`config.mk`:
```
export PLATFORM = asap7
export DESIGN_NAME = mc_core_param
export DESIGN_NICKNAME = d
export VERILOG_FILES = /design/src/rtl/mc_core_pkg.sv /design/src/rtl/mc_core_param_alu.sv /design/src/rtl/mc_core_param.sv
export SDC_FILE = /design/constraint.sdc
export NUM_CORES = 1
export LEC_CHECK = 0
export BUFFER_PORTS_ARGS = -buffer_cell BUFx2_ASAP7_75t_R
export CORE_MARGIN = 1.2
export CORE_UTILIZATION = 45
export CORNER = BC
export DETAILED_ROUTE_END_ITERATION = 8
export PLACE_DENSITY = 0.63
export SETUP_SLACK_MARGIN = 40.0
export SYNTH_ARGS = -nofsm -noshare
export SYNTH_HDL_FRONTEND = slang
export SYNTH_SLANG_ARGS = --single-unit
```
`constraint.sdc`:
```
# times in ps, capacitances in fF
create_clock -name clk -period 440 [get_ports clk]
set_input_delay 44 -clock clk [delete_from_list [all_inputs] [get_ports clk]]
set_output_delay 44 -clock clk [all_outputs]
set_load 2 [all_outputs]
```
`src/rtl/mc_core_pkg.sv`:
```
// Shared encodings for the multicycle core: opcode/funct values, FSM states,
// ALU operations and the NZCV flag bit positions.
package mc_core_pkg;

    localparam logic [1:0] OP_ALU = 2'b00;
    localparam logic [1:0] OP_MEM = 2'b01;
    localparam logic [1:0] OP_BR  = 2'b10;
    localparam logic [1:0] OP_SYS = 2'b11;

    localparam logic [2:0] F_ADD  = 3'b000;
    localparam logic [2:0] F_SUB  = 3'b001;
    localparam logic [2:0] F_AND  = 3'b010;
    localparam logic [2:0] F_ORR  = 3'b011;
    localparam logic [2:0] F_XOR  = 3'b100;
    localparam logic [2:0] F_CMP  = 3'b101;
    localparam logic [2:0] F_LDR  = 3'b000;
    localparam logic [2:0] F_STR  = 3'b001;
    localparam logic [2:0] F_LDI  = 3'b010;
    localparam logic [2:0] F_B    = 3'b000;
    localparam logic [2:0] F_BEQ  = 3'b001;
    localparam logic [2:0] F_BNE  = 3'b010;
    localparam logic [2:0] F_BL   = 3'b011;
    localparam logic [2:0] F_LSL  = 3'b000;
    localparam logic [2:0] F_LSR  = 3'b001;
    localparam logic [2:0] F_ASR  = 3'b010;
    localparam logic [2:0] F_ROR  = 3'b011;
    localparam logic [2:0] F_HALT = 3'b111;

    localparam int FLAG_N = 3;
    localparam int FLAG_Z = 2;
    localparam int FLAG_C = 1;
    localparam int FLAG_V = 0;

    typedef enum logic [2:0] {
        S_FETCH, S_DECODE, S_EXEC, S_MEM, S_WB, S_BRANCH, S_HALT
    } state_e;

    typedef enum logic [3:0] {
        ALU_ADD, ALU_SUB, ALU_AND, ALU_ORR, ALU_XOR,
        ALU_LSL, ALU_LSR, ALU_ASR, ALU_ROR
    } alu_op_e;

    function automatic alu_op_e alu_op_of(input logic [1:0] op, input logic [2:0] funct);
        alu_op_e sel;
        sel = ALU_ADD;
        if (op == OP_SYS) begin
            case (funct)
                F_LSL:   sel = ALU_LSL;
                F_LSR:   sel = ALU_LSR;
                F_ASR:   sel = ALU_ASR;
                F_ROR:   sel = ALU_ROR;
                default: sel = ALU_ADD;
            endcase
        end else begin
            case (funct)
                F_SUB, F_CMP: sel = ALU_SUB;
                F_AND:        sel = ALU_AND;
                F_ORR:        sel = ALU_ORR;
                F_XOR:        sel = ALU_XOR;
                default:      sel = ALU_ADD;
            endcase
        end
        return sel;
    endfunction

endpackage

```
`src/rtl/mc_core_param_alu.sv`:
```
// Combinational ALU and single-bit shifter (module mc_alu). Shifts operate on
// operand b; the caller decides whether V is kept for shift instructions.
module mc_alu
    import mc_core_pkg::*;
#(
    parameter int DATA_W = 8
) (
    input  alu_op_e           op_i,
    input  logic [DATA_W-1:0] a_i,
    input  logic [DATA_W-1:0] b_i,
    output logic [DATA_W-1:0] res_o,
    output logic [3:0]        nzcv_o
);
    localparam int M = DATA_W - 1;

    logic [DATA_W:0]   sum_s;
    logic [DATA_W-1:0] res_s;
    logic              c_s;
    logic              v_s;

    // Result, carry and overflow per operation; SUB carry is NOT borrow.
    always_comb begin
        sum_s = '0;
        res_s = '0;
        c_s   = 1'b0;
        v_s   = 1'b0;
        case (op_i)
            ALU_ADD: begin
                sum_s = {1'b0, a_i} + {1'b0, b_i};
                res_s = sum_s[M:0];
                c_s   = sum_s[DATA_W];
                v_s   = (a_i[M] == b_i[M]) && (res_s[M] != a_i[M]);
            end
            ALU_SUB: begin
                sum_s = {1'b0, a_i} + {1'b0, ~b_i} + (DATA_W+1)'(1);
                res_s = sum_s[M:0];
                c_s   = sum_s[DATA_W];
                v_s   = (a_i[M] != b_i[M]) && (res_s[M] != a_i[M]);
            end
            ALU_AND: res_s = a_i & b_i;
            ALU_ORR: res_s = a_i | b_i;
            ALU_XOR: res_s = a_i ^ b_i;
            ALU_LSL: begin
                res_s = {b_i[M-1:0], 1'b0};
                c_s   = b_i[M];
            end
            ALU_LSR: begin
                res_s = {1'b0, b_i[M:1]};
                c_s   = b_i[0];
            end
            ALU_ASR: begin
                res_s = {b_i[M], b_i[M:1]};
                c_s   = b_i[0];
            end
            ALU_ROR: begin
                res_s = {b_i[0], b_i[M:1]};
                c_s   = b_i[0];
            end
            default: res_s = '0;
        endcase
    end

    assign res_o  = res_s;
    assign nzcv_o = {res_s[M], (res_s == '0), c_s, v_s};

endmodule

```
`src/rtl/mc_core_param.sv`:
```
// Parametrised multicycle core: register file, IR, A/B, result register, PC and
// controller FSM. Optional counters cyc_count/inst_count under MC_CORE_PERF_EN.
module mc_core_param
    import mc_core_pkg::*;
#(
    parameter int DATA_W = 8,
    parameter int ADDR_W = 8,
    parameter int INST_W = 16,
    parameter int NREGS  = 8
) (
    input  logic              clk,
    input  logic              rst,
    output logic              mem_req,
    output logic              mem_we,
    output logic [ADDR_W-1:0] mem_addr,
    output logic [INST_W-1:0] mem_wdata,
    input  logic [INST_W-1:0] mem_rdata,
    input  logic              mem_ready,
    output logic              halted,
    output logic [ADDR_W-1:0] pc_dbg
`ifdef MC_CORE_PERF_EN
    ,
    output logic [31:0]       cyc_count,
    output logic [31:0]       inst_count
`endif
);
    localparam int RW = (NREGS > 1) ? $clog2(NREGS) : 1;
    localparam logic [RW-1:0] LINK = RW'(NREGS - 1);

    state_e            state_q, state_d;
    logic [ADDR_W-1:0] pc_q, pc_d;
    logic [INST_W-1:0] ir_q, ir_d;
    logic [DATA_W-1:0] a_q, a_d, b_q, b_d, res_q, res_d;
    logic [3:0]        flags_q, flags_d;
    logic [DATA_W-1:0] regs_q [NREGS];
    logic [DATA_W-1:0] regs_d [NREGS];
    logic              mem_req_q, mem_req_d, mem_we_q, mem_we_d, halted_q, halted_d;
    logic [ADDR_W-1:0] mem_addr_q, mem_addr_d;
    logic [INST_W-1:0] mem_wdata_q, mem_wdata_d;

    logic [1:0]        op_s;
    logic [2:0]        funct_s;
    logic [RW-1:0]     rd_s, rm_s, rn_s;
    logic [7:0]        imm_s;
    logic              done_s;
    logic              taken_s;
    logic [DATA_W-1:0] alu_res_s;
    logic [3:0]        alu_nzcv_s;

    assign op_s    = ir_q[15:14];
    assign funct_s = ir_q[13:11];
    assign rd_s    = ir_q[8 +: RW];
    assign rm_s    = ir_q[5 +: RW];
    assign rn_s    = ir_q[2 +: RW];
    assign imm_s   = ir_q[7:0];
    assign done_s  = mem_req_q & mem_ready;

    mc_alu #(.DATA_W(DATA_W)) u_alu (
        .op_i   (alu_op_of(op_s, funct_s)),
        .a_i    (a_q),
        .b_i    (b_q),
        .res_o  (alu_res_s),
        .nzcv_o (alu_nzcv_s)
    );

    // Controller next state, datapath updates and next values of the registered memory port.
    always_comb begin
        state_d     = state_q;
        pc_d        = pc_q;
        ir_d        = ir_q;
        a_d         = a_q;
        b_d         = b_q;
        res_d       = res_q;
        flags_d     = flags_q;
        regs_d      = regs_q;
        taken_s     = 1'b0;
        case (state_q)
            S_FETCH: begin
                if (done_s) begin
                    ir_d    = mem_rdata;
                    pc_d    = pc_q + ADDR_W'(1);
                    state_d = S_DECODE;
                end else begin
                    state_d = S_FETCH;
                end
            end
            S_DECODE: begin
                // Sources are latched here, so Rd may safely alias a source.
                a_d     = regs_q[rn_s];
                b_d     = (op_s == OP_MEM) ? regs_q[rd_s] : regs_q[rm_s];
                state_d = S_FETCH;
                case (op_s)
                    OP_ALU: state_d = (funct_s <= F_CMP) ? S_EXEC : S_FETCH;
                    OP_MEM: begin
                        if (funct_s == F_LDR || funct_s == F_STR) begin
                            state_d = S_MEM;
                        end else if (funct_s == F_LDI) begin
                            regs_d[rd_s] = DATA_W'(imm_s);
                        end else begin
                            state_d = S_FETCH;
                        end
                    end
                    OP_BR:  state_d = funct_s[2] ? S_FETCH : S_BRANCH;
                    default: begin
                        if (funct_s == F_HALT) begin
                            state_d = S_HALT;
                        end else begin
                            state_d = funct_s[2] ? S_FETCH : S_EXEC;
                        end
                    end
                endcase
            end
            S_EXEC: begin
                res_d   = alu_res_s;
                flags_d = (op_s == OP_SYS) ? {alu_nzcv_s[3:1], flags_q[FLAG_V]} : alu_nzcv_s;
                state_d = S_WB;
            end
            S_MEM: begin
                if (done_s) begin
                    res_d   = mem_we_q ? res_q : mem_rdata[DATA_W-1:0];
                    state_d = mem_we_q ? S_FETCH : S_WB;
                end else begin
                    state_d = S_MEM;
                end
            end
            S_WB: begin
                if (!(op_s == OP_ALU && funct_s == F_CMP)) begin
                    regs_d[rd_s] = res_q;
                end else begin
                    regs_d[rd_s] = regs_q[rd_s];
                end
                state_d = S_FETCH;
            end
            S_BRANCH: begin
                case (funct_s)
                    F_B:   taken_s = 1'b1;
                    F_BEQ: taken_s = flags_q[FLAG_Z];
                    F_BNE: taken_s = ~flags_q[FLAG_Z];
                    F_BL: begin
                        taken_s      = 1'b1;
                        regs_d[LINK] = DATA_W'(pc_q);
                    end
                    default: taken_s = 1'b0;
                endcase
                pc_d    = taken_s ? ADDR_W'(imm_s) : pc_q;
                state_d = S_FETCH;
            end
            S_HALT:  state_d = S_HALT;
            default: state_d = S_FETCH;
        endcase

        mem_req_d   = (state_d == S_FETCH) || (state_d == S_MEM);
        mem_we_d    = mem_we_q;
        mem_addr_d  = mem_addr_q;
        mem_wdata_d = mem_wdata_q;
        if (state_d == S_FETCH) begin
            mem_we_d   = 1'b0;
            mem_addr_d = pc_d;
        end else if (state_d == S_MEM && state_q != S_MEM) begin
            mem_we_d    = (funct_s == F_STR);
            mem_addr_d  = ADDR_W'(regs_q[rn_s]);
            mem_wdata_d = INST_W'(regs_q[rd_s]);
        end else if (state_d != S_MEM) begin
            mem_we_d = 1'b0;
        end else begin
            mem_we_d = mem_we_q;
        end
        halted_d = (state_d == S_HALT);
    end

    // State and datapath registers with synchronous reset.
    always_ff @(posedge clk) begin
        if (rst) begin
            state_q     <= S_FETCH;
            pc_q        <= '0;
            ir_q        <= '0;
            a_q         <= '0;
            b_q         <= '0;
            res_q       <= '0;
            flags_q     <= 4'b0000;
            mem_req_q   <= 1'b0;
            mem_we_q    <= 1'b0;
            mem_addr_q  <= '0;
            mem_wdata_q <= '0;
            halted_q    <= 1'b0;
            for (int i = 0; i < NREGS; i++) begin
                regs_q[i] <= '0;
            end
        end else begin
            state_q     <= state_d;
            pc_q        <= pc_d;
            ir_q        <= ir_d;
            a_q         <= a_d;
            b_q         <= b_d;
            res_q       <= res_d;
            flags_q     <= flags_d;
            mem_req_q   <= mem_req_d;
            mem_we_q    <= mem_we_d;
            mem_addr_q  <= mem_addr_d;
            mem_wdata_q <= mem_wdata_d;
            halted_q    <= halted_d;
            regs_q      <= regs_d;
        end
    end

    assign mem_req   = mem_req_q;
    assign mem_we    = mem_we_q;
    assign mem_addr  = mem_addr_q;
    assign mem_wdata = mem_wdata_q;
    assign halted    = halted_q;
    assign pc_dbg    = pc_q;

`ifdef MC_CORE_PERF_EN
    logic [31:0] cyc_q, inst_q;

    // Cycle counter freezes once halted; instruction counter steps per completed fetch.
    always_ff @(posedge clk) begin
        if (rst) begin
            cyc_q  <= 32'd0;
            inst_q <= 32'd0;
        end else begin
            cyc_q  <= halted_q ? cyc_q : cyc_q + 32'd1;
            inst_q <= (state_q == S_FETCH && done_s) ? inst_q + 32'd1 : inst_q;
        end
    end

    assign cyc_count  = cyc_q;
    assign inst_count = inst_q;
`endif

endmodule

```
# Word-level counts from Yosys, hierarchy flattened
# Index checks and enable logic that the tools add are counted.
# Widths: inputs -> output; s select.
# totals
regBits	136
wordCells	146
input_bits	19
output_inout_bits	35
# classes
eq_ne	33
bitwise	10
mux	49
n_lt_le_gt_ge	5
add_sub_neg	4
n_reduce_logical	25
# ops
cell	count
$mux 64	4
$bwmux 64	3
$mux 8	15
$pmux 56 s2	1
$bmux 8 s3	3
$pmux 8 s9	1
$pmux 8 s2	2
$demux 8 s3	1
$pmux 8 s3	1
$eq 3x3->1 const B	7
$add 8x8->9	2
$eq 4x3->1 const B	4
$pmux 4 s4	1
$eq 3x2->1 const B	5
$pmux 3 s5	1
$ge 4x4->1 const B	3
$mux 3	4
$not 3->4	3
$pmux 3 s4	1
$ne 2x2->1 const B	5
$add 9x1->9 const B	1
$logic_not 3->1	3
$pmux 3 s3	1
$add 8x1->8 const B	1
other kinds (34)	53

# Logic depth before layout (Yosys ltp)
# Gate-level depths: netlist of run 1.
# logic_depth
word_depth	10
depth_mapped	11
depth_no_buf	10

# Hierarchy
# A second synthesis of run 1 with hierarchy kept.
# hier_totals
hier_cells	1257
area_unflattened_um2	151.209
# by_module_without_submodules
mod	area_each_um2	cells_each	seq_area_each_um2	instances
mc_core_param	130.710	1063	39.366	1
mc_alu	20.499	194	0.000	1

# Least setup slack after synthesis of run 1
# OpenSTA, ideal clock, no wires.
# synth_path
path_type	register to register
from	register b_q[3]
to	register res_q[5]
setup_ps	7.0
t_arrival_ps	256.0
synth_period_minus_slack_ps	263.0
path_stages_with_launch	12
slack_ps	177.0
required_time_ps	433.0
n_path_buf	1
cell_sequence	DFFHQNx1 > BUFx2 > OR2x2 > MAJx2 > AND2x2 > INVx1 > FAx1 > OA21x2 > NAND2x1 > OR4x1 > OA211x2 > OA21x2
# synth_via
elab_chain_len	5
word_cells_on_any_way	6
classes_between	3 x add/sub; 2 x mux; 1 x bitwise
# synth_rtl
item	line	source
start, declared	mc_core_param.sv:33	logic [DATA_W-1:0] a_q, a_d, b_q, b_d, res_q, res_d;
start signal, assigned	mc_core_param.sv:178	b_q <= '0;
start signal, assigned	mc_core_param.sv:194	b_q <= b_d;
$not 8->8	mc_core_param_alu.sv:35	sum_s = {1'b0, a_i} + {1'b0, ~b_i} + (DATA_W+1)'(1);
$add 8x8->9	mc_core_param_alu.sv:35	
$add 9x1->9	mc_core_param_alu.sv:35	
$pmux 8 s9 *	mc_core_param_alu.sv:27	case (op_i)
$pmux 8 s2 *	mc_core_param.sv:77	case (state_q)
end signal, assigned	mc_core_param.sv:195	res_q <= res_d;
end, declared	mc_core_param.sv:33	
# Every way passes the cells marked *; elsewhere a longest branch is shown, timed or not.
# A chain may end at the register's enable or synchronous reset.

# Worst setup path after layout of run 1
# layout_path
from	register ir_q[13]
to	register mem_addr_q[2] (netlist: mem_addr[2])
# layout_via
elab_chain_len	8
word_cells_on_any_way	24
classes_between	1 x order compare; 5 x eq/ne; 12 x mux; 6 x reduce/logical
# layout_rtl
item	line	source
start, declared	mc_core_param.sv:32	logic [INST_W-1:0] ir_q, ir_d;
start signal, assigned	mc_core_param.sv:192	ir_q <= ir_d;
branches (longest 8 deep; another with $le 3x3->1)	-	
end signal, assigned	mc_core_param.sv:199	mem_addr_q <= mem_addr_d;
end, declared	mc_core_param.sv:38	logic [ADDR_W-1:0] mem_addr_q, mem_addr_d;
# Several ways; the timed one is not identified. The select of a mux whose other input is x is not followed.

==> results.rst, run 1 <==
.. list-table::
   :header-rows: 1

   * - Metric
     - Value
   * - Status
     - completed
   * - Post-CTS setup buffer count
     - 0
   * - Share of synthesized flip-flops with an asynchronous set or reset
     - 0%
   * - Tcrit/Tclk final
     - 76.60%
   * - Post-route design area
     - 147.8 µm²
   * - 1st-iter DRT viols
     - 324
   * - Yosys warns
     - 1
   * - RSZ-0062 raised after global routing
     - false
   * - Avg Cell Area, Syn
     - 0.1183 µm²
   * - Arrival time at the worst endpoint
     - 389 ps
   * - Maximum fanout count along the critical path
     - 18
   * - Worst VDD drop
     - 3.905 mV
   * - Wire length after detailed routing
     - 3665 µm
   * - Count of cells resized by post-cts repair
     - 0
   * - Final worst path period need
     - 337.0 ps
   * - Full die area
     - 405.1 µm²
   * - Gate Count Post-Synth
     - 1195
   * - Most used cells in the layout excluding fill and tap cells
     - 151 x OA211x2, 139 x NAND2x1, 135 x DFFHQNx1
   * - H-tree levels
     - 4
   * - Pin count of the biggest net entering global routing
     - 62
   * - Fin Clk Skew
     - 5.398 ps
   * - Count of buffers inserted at the top-level ports
     - 45
   * - Distinct cell type count of the synthesized netlist
     - 46
   * - Cell area reported after detailed placement
     - 140.8 µm²
   * - Setup violations, final
     - 0
   * - Fin Setup TNS
     - 0 ps
   * - Nets@finish
     - 1199
   * - Tightest hold margin
     - 3.134 ps
   * - Final ANT Viol Nets
     - 0
   * - Root buf cell
     - BUFx4
   * - Total leakage power
     - 106.1 nW
   * - Worst Setup Slack, final
     - 103.0 ps
   * - Worst-Skew Late Latency
     - 65 ps
   * - Summed instance area of the synthesized netlist
     - 141.4 µm²
   * - Final Hold Fails
     - 0
   * - Floorplan Core Area
     - 309.9 µm²
   * - TritonCTS clock tree
     - done
   * - Synthesis-to-finish area growth
     - 4.547%
   * - Placer's final routability congestion estimate
     - 0.5891
   * - Top cell type by total area after synthesis
     - DFFHQNx1
   * - Count of state elements after synthesis
     - 135
   * - Fraction of the yosys area taken by sequential cells
     - 27.84%
   * - Antenna Diode Count
     - 0
   * - Endpoint class of the critical path
     - flip-flop
   * - Wire length of the first global-routing pass
     - 5375 µm
   * - Headroom to the max-slew limit
     - 57.91%
   * - Pre-CTS WS
     - 111.1 ps
   * - Via count of the first global-routing pass
     - 9498
   * - Crit path max-delay cell type
     - DFFHQNx1
   * - Clock buffers created by TritonCTS
     - 17
   * - Worst EP required
     - 492 ps
   * - Clock sink total
     - 135
   * - Fraction of final layout cells sized beyond drive strength 1
     - 41.13%
   * - Average wire length per cell after detail routing
     - 2.779 µm
   * - Clock transition at the registers of the reported paths
     - 14 ps
   * - Bufs on Longest Clock Path
     - 2
   * - Ports
     - 54
   * - Worst path most repeated cell
     - OA21x2
   * - Placed wire-length estimate
     - 2570 µm
   * - Post-synth top area share
     - 27.84%
   * - Kind of critical path
     - reg2reg
   * - Die Height
     - 20.13 µm
   * - Worst min path class
     - in2reg
   * - Cell-by-cell trace of the critical path
     - INVx1, AOI22x1, OA21x2, AO32x1, OR3x1, OA22x2, OA21x2, NOR2x1
   * - Die outline width
     - 20.13 µm
   * - Areal power density over the cells
     - 10070 nW/µm²
   * - Main area contributors after synthesis
     - DFFHQNx1 28%, OA211x2 12%, NAND2x1 8.6%
   * - Total number of placement rows
     - 65
   * - Number of maximum-capacitance violations
     - 0
   * - Measured slew at the worst slew-check pin
     - 134.7 ps
   * - Initial Utilization
     - 45.63%
   * - Number of fill cells in the layout
     - 1618
   * - Kind of start point of the critical path
     - flip-flop
   * - # hold bufs at CTS
     - 6
   * - GR Util All Layers
     - 10.66%
   * - Via total after detailed routing
     - 11076
   * - Detailed-routing iteration count for the pre-antenna-repair pass
     - 4
   * - Most common cell after layout, fill and taps aside
     - OA211x2
   * - Max-slew violation count
     - 0
   * - Global route total overflow
     - 0
   * - Synth Flop Type
     - DFFHQNx1
   * - Critical Path Max Stage Delay
     - 71 ps
   * - Max Clock Freq
     - 2967 MHz
   * - DR vias/cell
     - 8.397
   * - DRC violation count after routing
     - 0
## per-layer routing
layer  routed length [µm]  vias to the layer above  global-route usage (%)
M7                      0                        -                       0
M6                      0                        0                       0
M5                     75                        0                   2.045
M4                    308                       86                   1.916
M3                   1839                      718                   22.17
M2                   1441                     6140                   25.30
M1                      -                     4132                       -
## metrics by stage
stage | utilization, % | cells | total power, W
final | 47.70 | 1319 | 0.001488
after CTS | 47.63 | 1316 | 0.001488
after floorplan | - | 1202 | 0.0008866
after global placement | 45.43 | 1278 | 0.0009164
after global routing | 47.70 | 1319 | 0.001521
after detailed placement | 45.43 | 1278 | 0.0009170
## critical path: cells and delay by family, from the launching register on
family / cells / cell delay, ps
and+or+nand+nor: 2 / 73
AOI/OAI and AO/OA: 5 / 119
buffers and inverters: 1 / 54
DFF: 1 / 71
## Yosys cell counts, types with 3 or more instances
library cell  instances
OA21x2               37
AO21x1               86
OR3x4                 3
BUFx3                26
MAJx2                 7
OA211x2             151
BUFx2                74
AOI211x1             13
AO22x1               13
AOI221x1              3
INVx1               130
AND4x1                8
AND3x1               32
NOR2x2                3
XOR2x2                6
NOR2x1               35
AO211x2               3
NAND2x1             139
XNOR2x2              13
FAx1                  4
BUFx6f                8
AO32x1                4
DFFHQNx1            135
AOI21x1               5
OAI22x1               8
AO221x1              17
OA222x2               4
OR2x2                42
AND2x2               66
OR3x1                37
OAI21x1               7
INVx2                 6
AND5x1                4
OA33x2                4
OA22x2               41
OR4x1                 5
## power breakdown
part / total, W / internal, W / switching, W / leakage [nW]
sequential: 0.000532 / 0.000491 / 0.0000409 / 22.2
combinational: 0.000377 / 0.000180 / 0.000198 / 78.1
clock: 0.000579 / 0.000358 / 0.000222 / 5.82
total: 0.00149 / 0.00103 / 0.000460 / 106
## layout make-up
class	count	area (µm²)	area share, %
Clock buffer	23	5.307	3.590
Clock inverter	9	1.064	0.7200
Inverter	137	6.124	4.142
Multi-Input combinational cell	814	87.04	58.88
Sequential cell	135	39.37	26.63
Tap cell	130	3.791	2.564
Tie cell	8	0.3499	0.2367
Timing Repair Buffer	63	4.782	3.235
## cells by family after synthesis
group                    after synthesis  synth area share, %
buffers and inverters                245                10.57
flip-flops                           135                27.84
AND/OR/NAND/NOR                      385                24.58
adder cells (fa/ha/maj)               11                1.227
XOR/XNOR                              19                2.155
AO/OA/AOI/OAI                        399                33.59
other                                  1              0.03093
## state kept, by name, summed over array words and instances (netlist names)
register,cells
mem_we,1
regs_q,64
a_q,8
mem_wdata,8
b_q,8
pc_dbg,8
state_q,3
flags_q,1
halted,1
mem_req,1
res_q,8
mem_addr,8
ir_q,16
## worst paths after layout
| path | slack, ps | endpoint | startpoint | depth (start not counted) |
|---|---|---|---|---|
| worst max-delay path | 103 | mem_addr[2] | ir_q[13] | 8 |
| worst min-delay path | 3 | ir_q[2] | mem_rdata[2] | 2 |
| worst max register to register | 103 | mem_addr[2] | ir_q[13] | 8 |
| worst min register to register | 50 | mem_addr[2] | mem_addr[2] | 2 |
Power figures use the tool's default switching activity.
==> run 2, diff against run 1 <==
--- a/config.mk
+++ b/config.mk
@@ -5,12 +5,13 @@
 export SDC_FILE = /design/constraint.sdc
 export NUM_CORES = 1
 export LEC_CHECK = 0
+export ABC_AREA = 1
 export BUFFER_PORTS_ARGS = -buffer_cell BUFx2_ASAP7_75t_R
 export CORE_MARGIN = 1.2
 export CORE_UTILIZATION = 45
 export CORNER = BC
 export DETAILED_ROUTE_END_ITERATION = 8
-export PLACE_DENSITY = 0.63
+export PLACE_DENSITY = 0.65
 export SETUP_SLACK_MARGIN = 40.0
 export SYNTH_ARGS = -nofsm -noshare
 export SYNTH_HDL_FRONTEND = slang
==> constraint.sdc (replaced) <==
# times in ps, capacitances in fF
create_clock -name clk -period 280 [get_ports clk]
set_input_delay 28 -clock clk [delete_from_list [all_inputs] [get_ports clk]]
set_output_delay 28 -clock clk [all_outputs]
set_load 2 [all_outputs]
==> run 2 against run 1 <==
Combinational power is 93% higher. Die area is 3.2% higher. Worst hold slack better by 0.81 ps. Global-route usage is 1.0 points higher. Critical endpoint is now flags_q[2]. Critical path depth is 5 higher. Clock power is 55% higher. Cell count is 18% higher. Power is 63% higher. Setup slack worse by 77 ps. Sequential power is 51% higher. Synthesized area is 3.7% higher. Clock-buffer cell count stayed put.
==> results.rst, run 2 <==
.. list-table::
   :header-rows: 1

   * - Metric
     - Value
   * - Status
     - completed
   * - Global route total overflow
     - 0 (unchanged)
   * - Bufs on Longest Clock Path
     - 2 (unchanged)
   * - 1st-iter DRT viols
     - 288 (-11%)
   * - Kind of critical path
     - reg2reg
   * - Yosys warns
     - 1 (unchanged)
   * - Floorplan Core Area
     - 320.4 µm² (+3.4%)
   * - Count of buffers inserted at the top-level ports
     - 45 (unchanged)
   * - Crit path max-delay cell type
     - DFFHQNx2
   * - Final Hold Fails
     - 0 (unchanged)
   * - Max Clock Freq
     - 3929 MHz (+32%)
   * - Areal power density over the cells
     - 14490 nW/µm² (+44%)
   * - Endpoint class of the critical path
     - flip-flop
   * - Sum of buffers and inverters on the critical path
     - 1 (unchanged)
   * - Worst-Skew Late Latency
     - 64 ps (about the same)
   * - Via count of the first global-routing pass
     - 10552 (+11%)
   * - Tightest hold margin
     - 3.939 ps (+0.8052 ps)
   * - Headroom to the max-slew limit
     - 52.07% (-5.8 points)
   * - Post-synth top area share
     - 26.86% (-0.98 points)
   * - Fraction of final layout cells sized beyond drive strength 1
     - 31.79% (-9.3 points)
   * - Util after Layout
     - 52.25% (+4.5 points)
   * - Synthesis-to-finish area growth
     - 14.24%
   * - Wire length of the first global-routing pass
     - 6013 µm (+12%)
   * - Measured slew at the worst slew-check pin
     - 153.4 ps (+18.68 ps)
   * - Clock sink total
     - 135 (unchanged)
   * - Synth Flop Type
     - DFFHQNx1
   * - Library cell with the highest instance count after synthesis
     - AO21x1
   * - Kind of cell adding the most delay to the critical path
     - simple AND/OR/NAND/NOR gates
   * - RSZ-0062 raised after global routing
     - true
   * - Largest reg by FF count
     - regs_q
   * - Distinct cell type count of the synthesized netlist
     - 42 (-8.7%)
   * - Ranking of synthesized cells by instance count
     - 206 x AO21x1, 156 x INVx1, 135 x DFFHQNx1, 123 x AOI21x1, 109 x NAND2x1
   * - Share of synthesized flip-flops with an asynchronous set or reset
     - 0% (unchanged)
   * - Average wire length per cell after detail routing
     - 2.627 µm (-5.5%)
   * - Ports
     - 54 (unchanged)
   * - Most used cells in the layout excluding fill and tap cells
     - 203 x AO21x1, 141 x INVx1, 126 x DFFHQNx1
   * - Avg Cell Area, Syn
     - 0.1142 µm² (-3.5%)
   * - Number of maximum-capacitance violations
     - 0 (unchanged)
   * - Antenna Diode Count
     - 0 (unchanged)
   * - Worst EP required
     - 328 ps (-164 ps)
   * - Pin count of the biggest net entering global routing
     - 52 (-16%)
   * - Most common cell after layout, fill and taps aside
     - AO21x1
   * - Fraction of the yosys area taken by sequential cells
     - 26.86% (-0.98 points)
   * - Fin cells
     - 1557 (+18%)
   * - Largest registers
     - regs_q: 64 flops, ir_q: 16 flops
   * - Full die area
     - 418.0 µm² (+3.2%)
   * - GR Util All Layers
     - 11.70% (+1.0 points)
   * - TritonCTS clock tree
     - done
   * - Setup violations, final
     - 0 (unchanged)
   * - Flip-flop count of the largest register after layout
     - 64 (unchanged)
   * - Final ANT Viol Nets
     - 0 (unchanged)
   * - Final worst path period need
     - 254.5 ps (-82.53 ps)
   * - Worst VDD drop
     - 5.868 mV (+50%)
   * - Kind of start point of the critical path
     - flip-flop
   * - Count of state elements after synthesis
     - 135 (unchanged)
   * - Tcrit/Tclk final
     - 90.89% (+14 points)
   * - Summed instance area of the synthesized netlist
     - 146.6 µm² (+3.7%)
   * - Gate Count Post-Synth
     - 1283 (+7.4%)
   * - Clock transition at the registers of the reported paths
     - 14 ps (about the same)
   * - Placer's final routability congestion estimate
     - 0.6263 (+6.3%)
   * - DRC violation count after routing
     - 0 (unchanged)
   * - Wire length after detailed routing
     - 4090 µm (+12%)
   * - Critical Path Max Stage Delay
     - 49 ps (-22 ps)
   * - DR vias/cell
     - 7.715 (-8.1%)
   * - Max-slew violation count
     - 0 (unchanged)
   * - Clock buffers created by TritonCTS
     - 17 (unchanged)
   * - Placed wire-length estimate
     - 3035 µm (+18%)
   * - H-tree levels
     - 4 (unchanged)
   * - Main area contributors after synthesis
     - DFFHQNx1 27%, AO21x1 12%, AOI21x1 9.8%
   * - Top cell type by total area after synthesis
     - DFFHQNx1
   * - Maximum fanout count along the critical path
     - 4 (-14)
   * - Slack of the worst reg-to-reg path
     - 26 ps (-77 ps)
   * - Die outline width
     - 20.45 µm (+1.6%)
   * - Die Height
     - 20.45 µm (+1.6%)
   * - Initial Utilization
     - 45.74% (+0.11 points)
   * - Arrival time at the worst endpoint
     - 302 ps (-86 ps)
   * - Fin Setup TNS
     - 0 ps (unchanged)
   * - Nets@finish
     - 1435 (+20%)
   * - Cell-by-cell trace of the critical path
     - XOR2x2, NAND2x2, NOR2x1, NOR2x1, NAND2x1, FAx1, INVx1, NAND2x1, AND4x1, NAND2x1, NOR2x1, NAND3x1, AOI21x1
   * - Total leakage power
     - 117.0 nW (+10%)
   * - Detailed-routing iteration count for the pre-antenna-repair pass
     - 5 (+1)
   * - Fin Clk Skew
     - 4.922 ps (-0.4767 ps)
   * - Via total after detailed routing
     - 12012 (+8.5%)
   * - Root buf cell
     - BUFx4
   * - Post-placement cell count
     - 1442 (+13%)
   * - Worst min path class
     - in2reg
   * - Total number of placement rows
     - 66 (+1.5%)
-- run 2: kinds of logic (layout without fill, tap and decap cells) --
| group | Yosys count | count (layout) | share of synthesized area (%) |
|---|---|---|---|
| other cells | 1 | 8 | 0.02984 |
| xor+xnor | 17 | 17 | 1.860 |
| buf+inv | 250 | 384 | 9.719 |
| flops | 135 | 135 | 26.86 |
| compound gates | 544 | 544 | 39.33 |
| simple gates | 332 | 333 | 21.65 |
| fa+ha+maj | 4 | 4 | 0.5571 |
-- run 2: metal layers --
| layer | wire, µm | track usage [%] | vias to the layer above |
|---|---|---|---|
| M6 | 0 | 0 | 0 |
| M7 | 0 | 0 | - |
| M1 | - | - | 4598 |
| M3 | 2046 | 24.49 | 783 |
| M4 | 417 | 2.345 | 89 |
| M5 | 106 | 2.335 | 0 |
| M2 | 1520 | 27.24 | 6542 |
-- run 2: final cells by class --
type	count	area, µm²
clock buffers	23	5.147
inverters	166	7.932
fillers	1693	153.0
tie cells	8	0.3499
flip-flops and latches	135	39.50
clock inverters	9	0.8748
multi-input cells	898	94.00
well taps	132	3.849
repair buffers	186	15.78
-- run 2: final timing paths --
kind	from	to	cells past startpoint
worst max-delay path	b_q[4]	flags_q[2]	13
worst min-delay path	mem_rdata[12]	ir_q[12]	4
worst max register to register	b_q[4]	flags_q[2]	13
worst min register to register	mem_wdata[3]	mem_wdata[3]	1
-- run 2: tightest hold or removal path, stage by stage --
cell,delay (ps)
BUFx2,10
BUFx2,12
BUFx2,12
OA21x2,16
-- run 2: what timing repair did --
action                                  4_1_cts  5_1_grt
cloned                                        1        0
pin swaps                                    19       20
endpoints found under the setup margin       78       60
resized for setup                            28       15
hold buffers                                 33        4
hold endpoints to repair                     33        4
setup buffers                                31       14
-- run 2: stage by stage --
stage	cell area, µm²	total power (W)	worst slack [ps]
after detailed placement	153.0	0.001481	14.62
after global routing	167.4	0.002475	19.55
after floorplan	147.4	0.001382	18.54
after global placement	153.0	0.001479	17.62
final	167.4	0.002426	25.51
after CTS	165.3	0.002401	27.79
-- run 2: power by group --
part	switching [W]	total (W)	internal, W
combinational	0.000431	0.000729	0.000298
sequential	0.0000281	0.000802	0.000773
clock	0.000352	0.000896	0.000543
==> run 3, diff against run 2 <==
--- a/config.mk
+++ b/config.mk
@@ -8,11 +8,11 @@
 export ABC_AREA = 1
 export BUFFER_PORTS_ARGS = -buffer_cell BUFx2_ASAP7_75t_R
 export CORE_MARGIN = 1.2
-export CORE_UTILIZATION = 45
+export CORE_UTILIZATION = 59
 export CORNER = BC
 export DETAILED_ROUTE_END_ITERATION = 8
-export PLACE_DENSITY = 0.65
-export SETUP_SLACK_MARGIN = 40.0
+export PLACE_DENSITY = 0.78
+export SETUP_SLACK_MARGIN = 20.0
 export SYNTH_ARGS = -nofsm -noshare
 export SYNTH_HDL_FRONTEND = slang
 export SYNTH_SLANG_ARGS = --single-unit
==> constraint.sdc (replaced) <==
# times in ps, capacitances in fF
create_clock -name clk -period 310 [get_ports clk]
set_input_delay 31 -clock clk [delete_from_list [all_inputs] [get_ports clk]]
set_output_delay 31 -clock clk [all_outputs]
set_load 2 [all_outputs]
==> run 3 against run 2 <==
Clock-buffer cell count up 1. Sequential share of layout area up 1.1 points. Critical endpoint is now mem_addr[7]. Utilization up 14 points. Global-route usage up 1.8 points. Sequential power down 9.2%. Via count down 1.8%. Cell area down 4.7%.
==> results.rst, run 3 (same netlist as run 2, synthesis figures left out) <==
.. list-table::
   :header-rows: 1

   * - Metric
     - Value
   * - Util after Layout
     - 65.94% (+14 points)
   * - Areal power density over the cells
     - 13480 nW/µm² (-7.0%)
   * - Average wire length per cell after detail routing
     - 2.510 µm (-4.5%)
   * - M4 Resource Use GR
     - 3.123% (+0.78 points)
   * - Wire length of the first global-routing pass
     - 5601 µm (-6.9%)
   * - Area taken by multi-input logic gates
     - 92.96 µm² (-1.1%)
   * - Arrival time at the worst endpoint
     - 332 ps (+29 ps)
   * - Worst path most repeated cell
     - AOI21x1
   * - Detailed-routing iteration count for the pre-antenna-repair pass
     - 4 (-1)
   * - Most common cell after layout, fill and taps aside
     - AO21x1
   * - Root buf cell
     - BUFx4
   * - Status
     - completed
   * - Largest reg by FF count
     - regs_q
   * - Worst-Skew Late Latency
     - 65 ps (about the same)
   * - M2 Use GR
     - 30.81% (+3.6 points)
   * - Total leakage power
     - 106.3 nW (-9.1%)
   * - H-tree levels
     - 4 (unchanged)
   * - Count of buffers inserted at the top-level ports
     - 45 (unchanged)
   * - Critical Path Max Stage Delay
     - 50 ps (about the same)
   * - Antenna Diode Count
     - 0 (unchanged)
   * - Largest registers
     - regs_q: 64 flops, ir_q: 16 flops
   * - Measured slew at the worst slew-check pin
     - 151.4 ps (-1.928 ps)
   * - Post-route design area
     - 159.5 µm² (-4.7%)
   * - Via count of the first global-routing pass
     - 10367 (-1.8%)
   * - Synthesis-to-finish area growth
     - 8.814%
   * - Max-slew violation count
     - 0 (unchanged)
   * - Most used cells in the layout excluding fill and tap cells
     - 206 x AO21x1, 156 x INVx1, 132 x DFFHQNx1
   * - Clock buffers created by TritonCTS
     - 17 (unchanged)
   * - Final Hold Fails
     - 0 (unchanged)
   * - Clock transition at the registers of the reported paths
     - 13 ps (-2 ps)
   * - DR vias/cell
     - 8.028 (+4.1%)
   * - Crit path max-delay cell type
     - DFFHQNx2
   * - Bufs on Longest Clock Path
     - 2 (unchanged)
   * - Number of fill cells in the layout
     - 1280 (-24%)
   * - Placer's final routability congestion estimate
     - 0.6271 (+0.13%)
   * - Cell area reported after detailed placement
     - 150.4 µm² (-1.7%)
   * - GR Util All Layers
     - 13.47% (+1.8 points)
   * - Count of cells along the worst hold path
     - 4 (unchanged)
   * - TritonCTS clock tree
     - done
   * - Final ANT Viol Nets
     - 0 (unchanged)
   * - Fin Setup TNS
     - 0 ps (unchanged)
   * - Setup violations, final
     - 0 (unchanged)
   * - Total number of placement rows
     - 57 (-14%)
   * - HP Start
     - mem_rdata[15]
   * - Placed wire-length estimate
     - 2785 µm (-8.3%)
   * - Worst hold endpoint
     - ir_q[15]
   * - Register cell area after layout
     - 39.41 µm² (-0.22%)
   * - M3 track demand over resource
     - 28.30% (+3.8 points)
   * - Nets@finish
     - 1365 (-4.9%)
   * - Worst VDD drop
     - 5.176 mV (-12%)
   * - Clock sink total
     - 135 (unchanged)
   * - Initial Utilization
     - 60.60% (+15 points)
   * - Full die area
     - 329.8 µm² (-21%)
   * - Fraction of final layout cells sized beyond drive strength 1
     - 24.94% (-6.8 points)
   * - Cell-by-cell trace of the critical path
     - AND3x1, AND2x4, INVx4, NAND2x2, NOR2x2, AOI21x1, NAND2x2, BUFx3, NOR2x1, AOI21x1, AOI21x1
   * - Wire length after detailed routing
     - 3687 µm (-9.9%)
   * - Flip-flop count of the largest register after layout
     - 64 (unchanged)
   * - Slack of the worst reg-to-reg path
     - 27 ps (about the same)
   * - Kind of start point of the critical path
     - flip-flop
   * - DRC violation count after routing
     - 0 (unchanged)
   * - Endpoint class of the critical path
     - flip-flop
   * - Max Clock Freq
     - 3531 MHz (-10%)
   * - Routing layer with the top usage in global route
     - M2
   * - Headroom to the max-slew limit
     - 52.68% (+0.60 points)
   * - Tcrit/Tclk final
     - 91.36% (+0.47 points)
   * - Ports
     - 54 (unchanged)
   * - Worst EP required
     - 359 ps (+31 ps)
   * - FF-to-FF End
     - mem_addr[7]
   * - Worst min path class
     - in2reg
   * - Number of maximum-capacitance violations
     - 0 (unchanged)
   * - Fin Clk Skew
     - 5.096 ps (+0.1741 ps)
   * - Global route total overflow
     - 0 (unchanged)
   * - Pin count of the biggest net entering global routing
     - 52 (unchanged)
   * - Beginning of the worst register-to-register path
     - state_q[2]
   * - Final worst path period need
     - 283.2 ps (+28.71 ps)
   * - Kind of critical path
     - reg2reg
   * - Die outline width
     - 18.16 µm (-11%)
   * - Power after layout
     - 0.002149 W (-11%)
   * - RSZ-0062 raised after global routing
     - false
   * - Die Height
     - 18.16 µm (-11%)
   * - Floorplan Core Area
     - 241.8 µm² (-25%)
   * - Maximum fanout count along the critical path
     - 17 (+13)
   * - Via total after detailed routing
     - 11793 (-1.8%)
   * - 1st-iter DRT viols
     - 232 (-19%)
   * - Number of cells traversed by the worst register-to-register path
     - 11 (-2)
==> run 3: what timing repair did <==
item / in CTS / in global routing
gates resized for setup: 0 / 4
setup buffers: 0 / 1
hold buffers: 32 / 0
endpoints found under the hold margin: 18 / 0
endpoints found under the setup margin: 0 / 9
==> run 3: area by class of cell <==
class	instances	area share, %
clock buffers	24	3.419
clock inverters	8	0.6308
inverters	166	4.818
multi-input cells	897	58.29
flip-flops and latches	135	24.71
well taps	114	2.084
tie cells	8	0.2194
repair buffers	117	5.824
==> run 3: worst max path at each step <==
stage | startpoint | to | slack, ps | cells past startpoint
after floorplan | b_q[3] | flags_q[2] | 32 | 14
after global placement | state_q[2] | mem_addr[2] | 27 | 10
after detailed placement | state_q[2] | mem_addr[1] | 23 | 10
after CTS | state_q[2] | mem_addr[1] | 23 | 10
after global routing | state_q[2] | mem_addr[5] | 21 | 11
final | state_q[2] | mem_addr[7] | 27 | 11
==> run 3: per-layer routing <==
layer  vias up  routed length (µm)  part of all wire [%]
M2        6353                1258                    34
M1        4456                   -                     -
M7           -                   0                     0
M6           0                   0                     0
M4          85                 465                    13
M3         899                1861                    50
M5           0                 103                   2.8
==> run 3: report_power, final <==
| part | internal (W) | total (W) | switching [W] |
|---|---|---|---|
| logic | 0.000228 | 0.000590 | 0.000363 |
| clock network | 0.000522 | 0.000831 | 0.000309 |
| registers | 0.000698 | 0.000728 | 0.0000295 |
==> run 3: through the flow <==
step	instances	hold WS (ps)	setup WS, ps
after detailed placement	1404	36.48	23.01
after floorplan	1290	35.14	31.98
after global placement	1404	36.98	27.22
final	1469	5.868	26.79
after CTS	1468	4.506	23.16
after global routing	1469	4.682	20.95
==> run 3: critical path: cells and delay by family, from the launching register on <==
family / cells / cell delay [ps]
simple gates: 6 / 117
buf+inv: 2 / 50
flops: 1 / 50
compound gates: 3 / 38
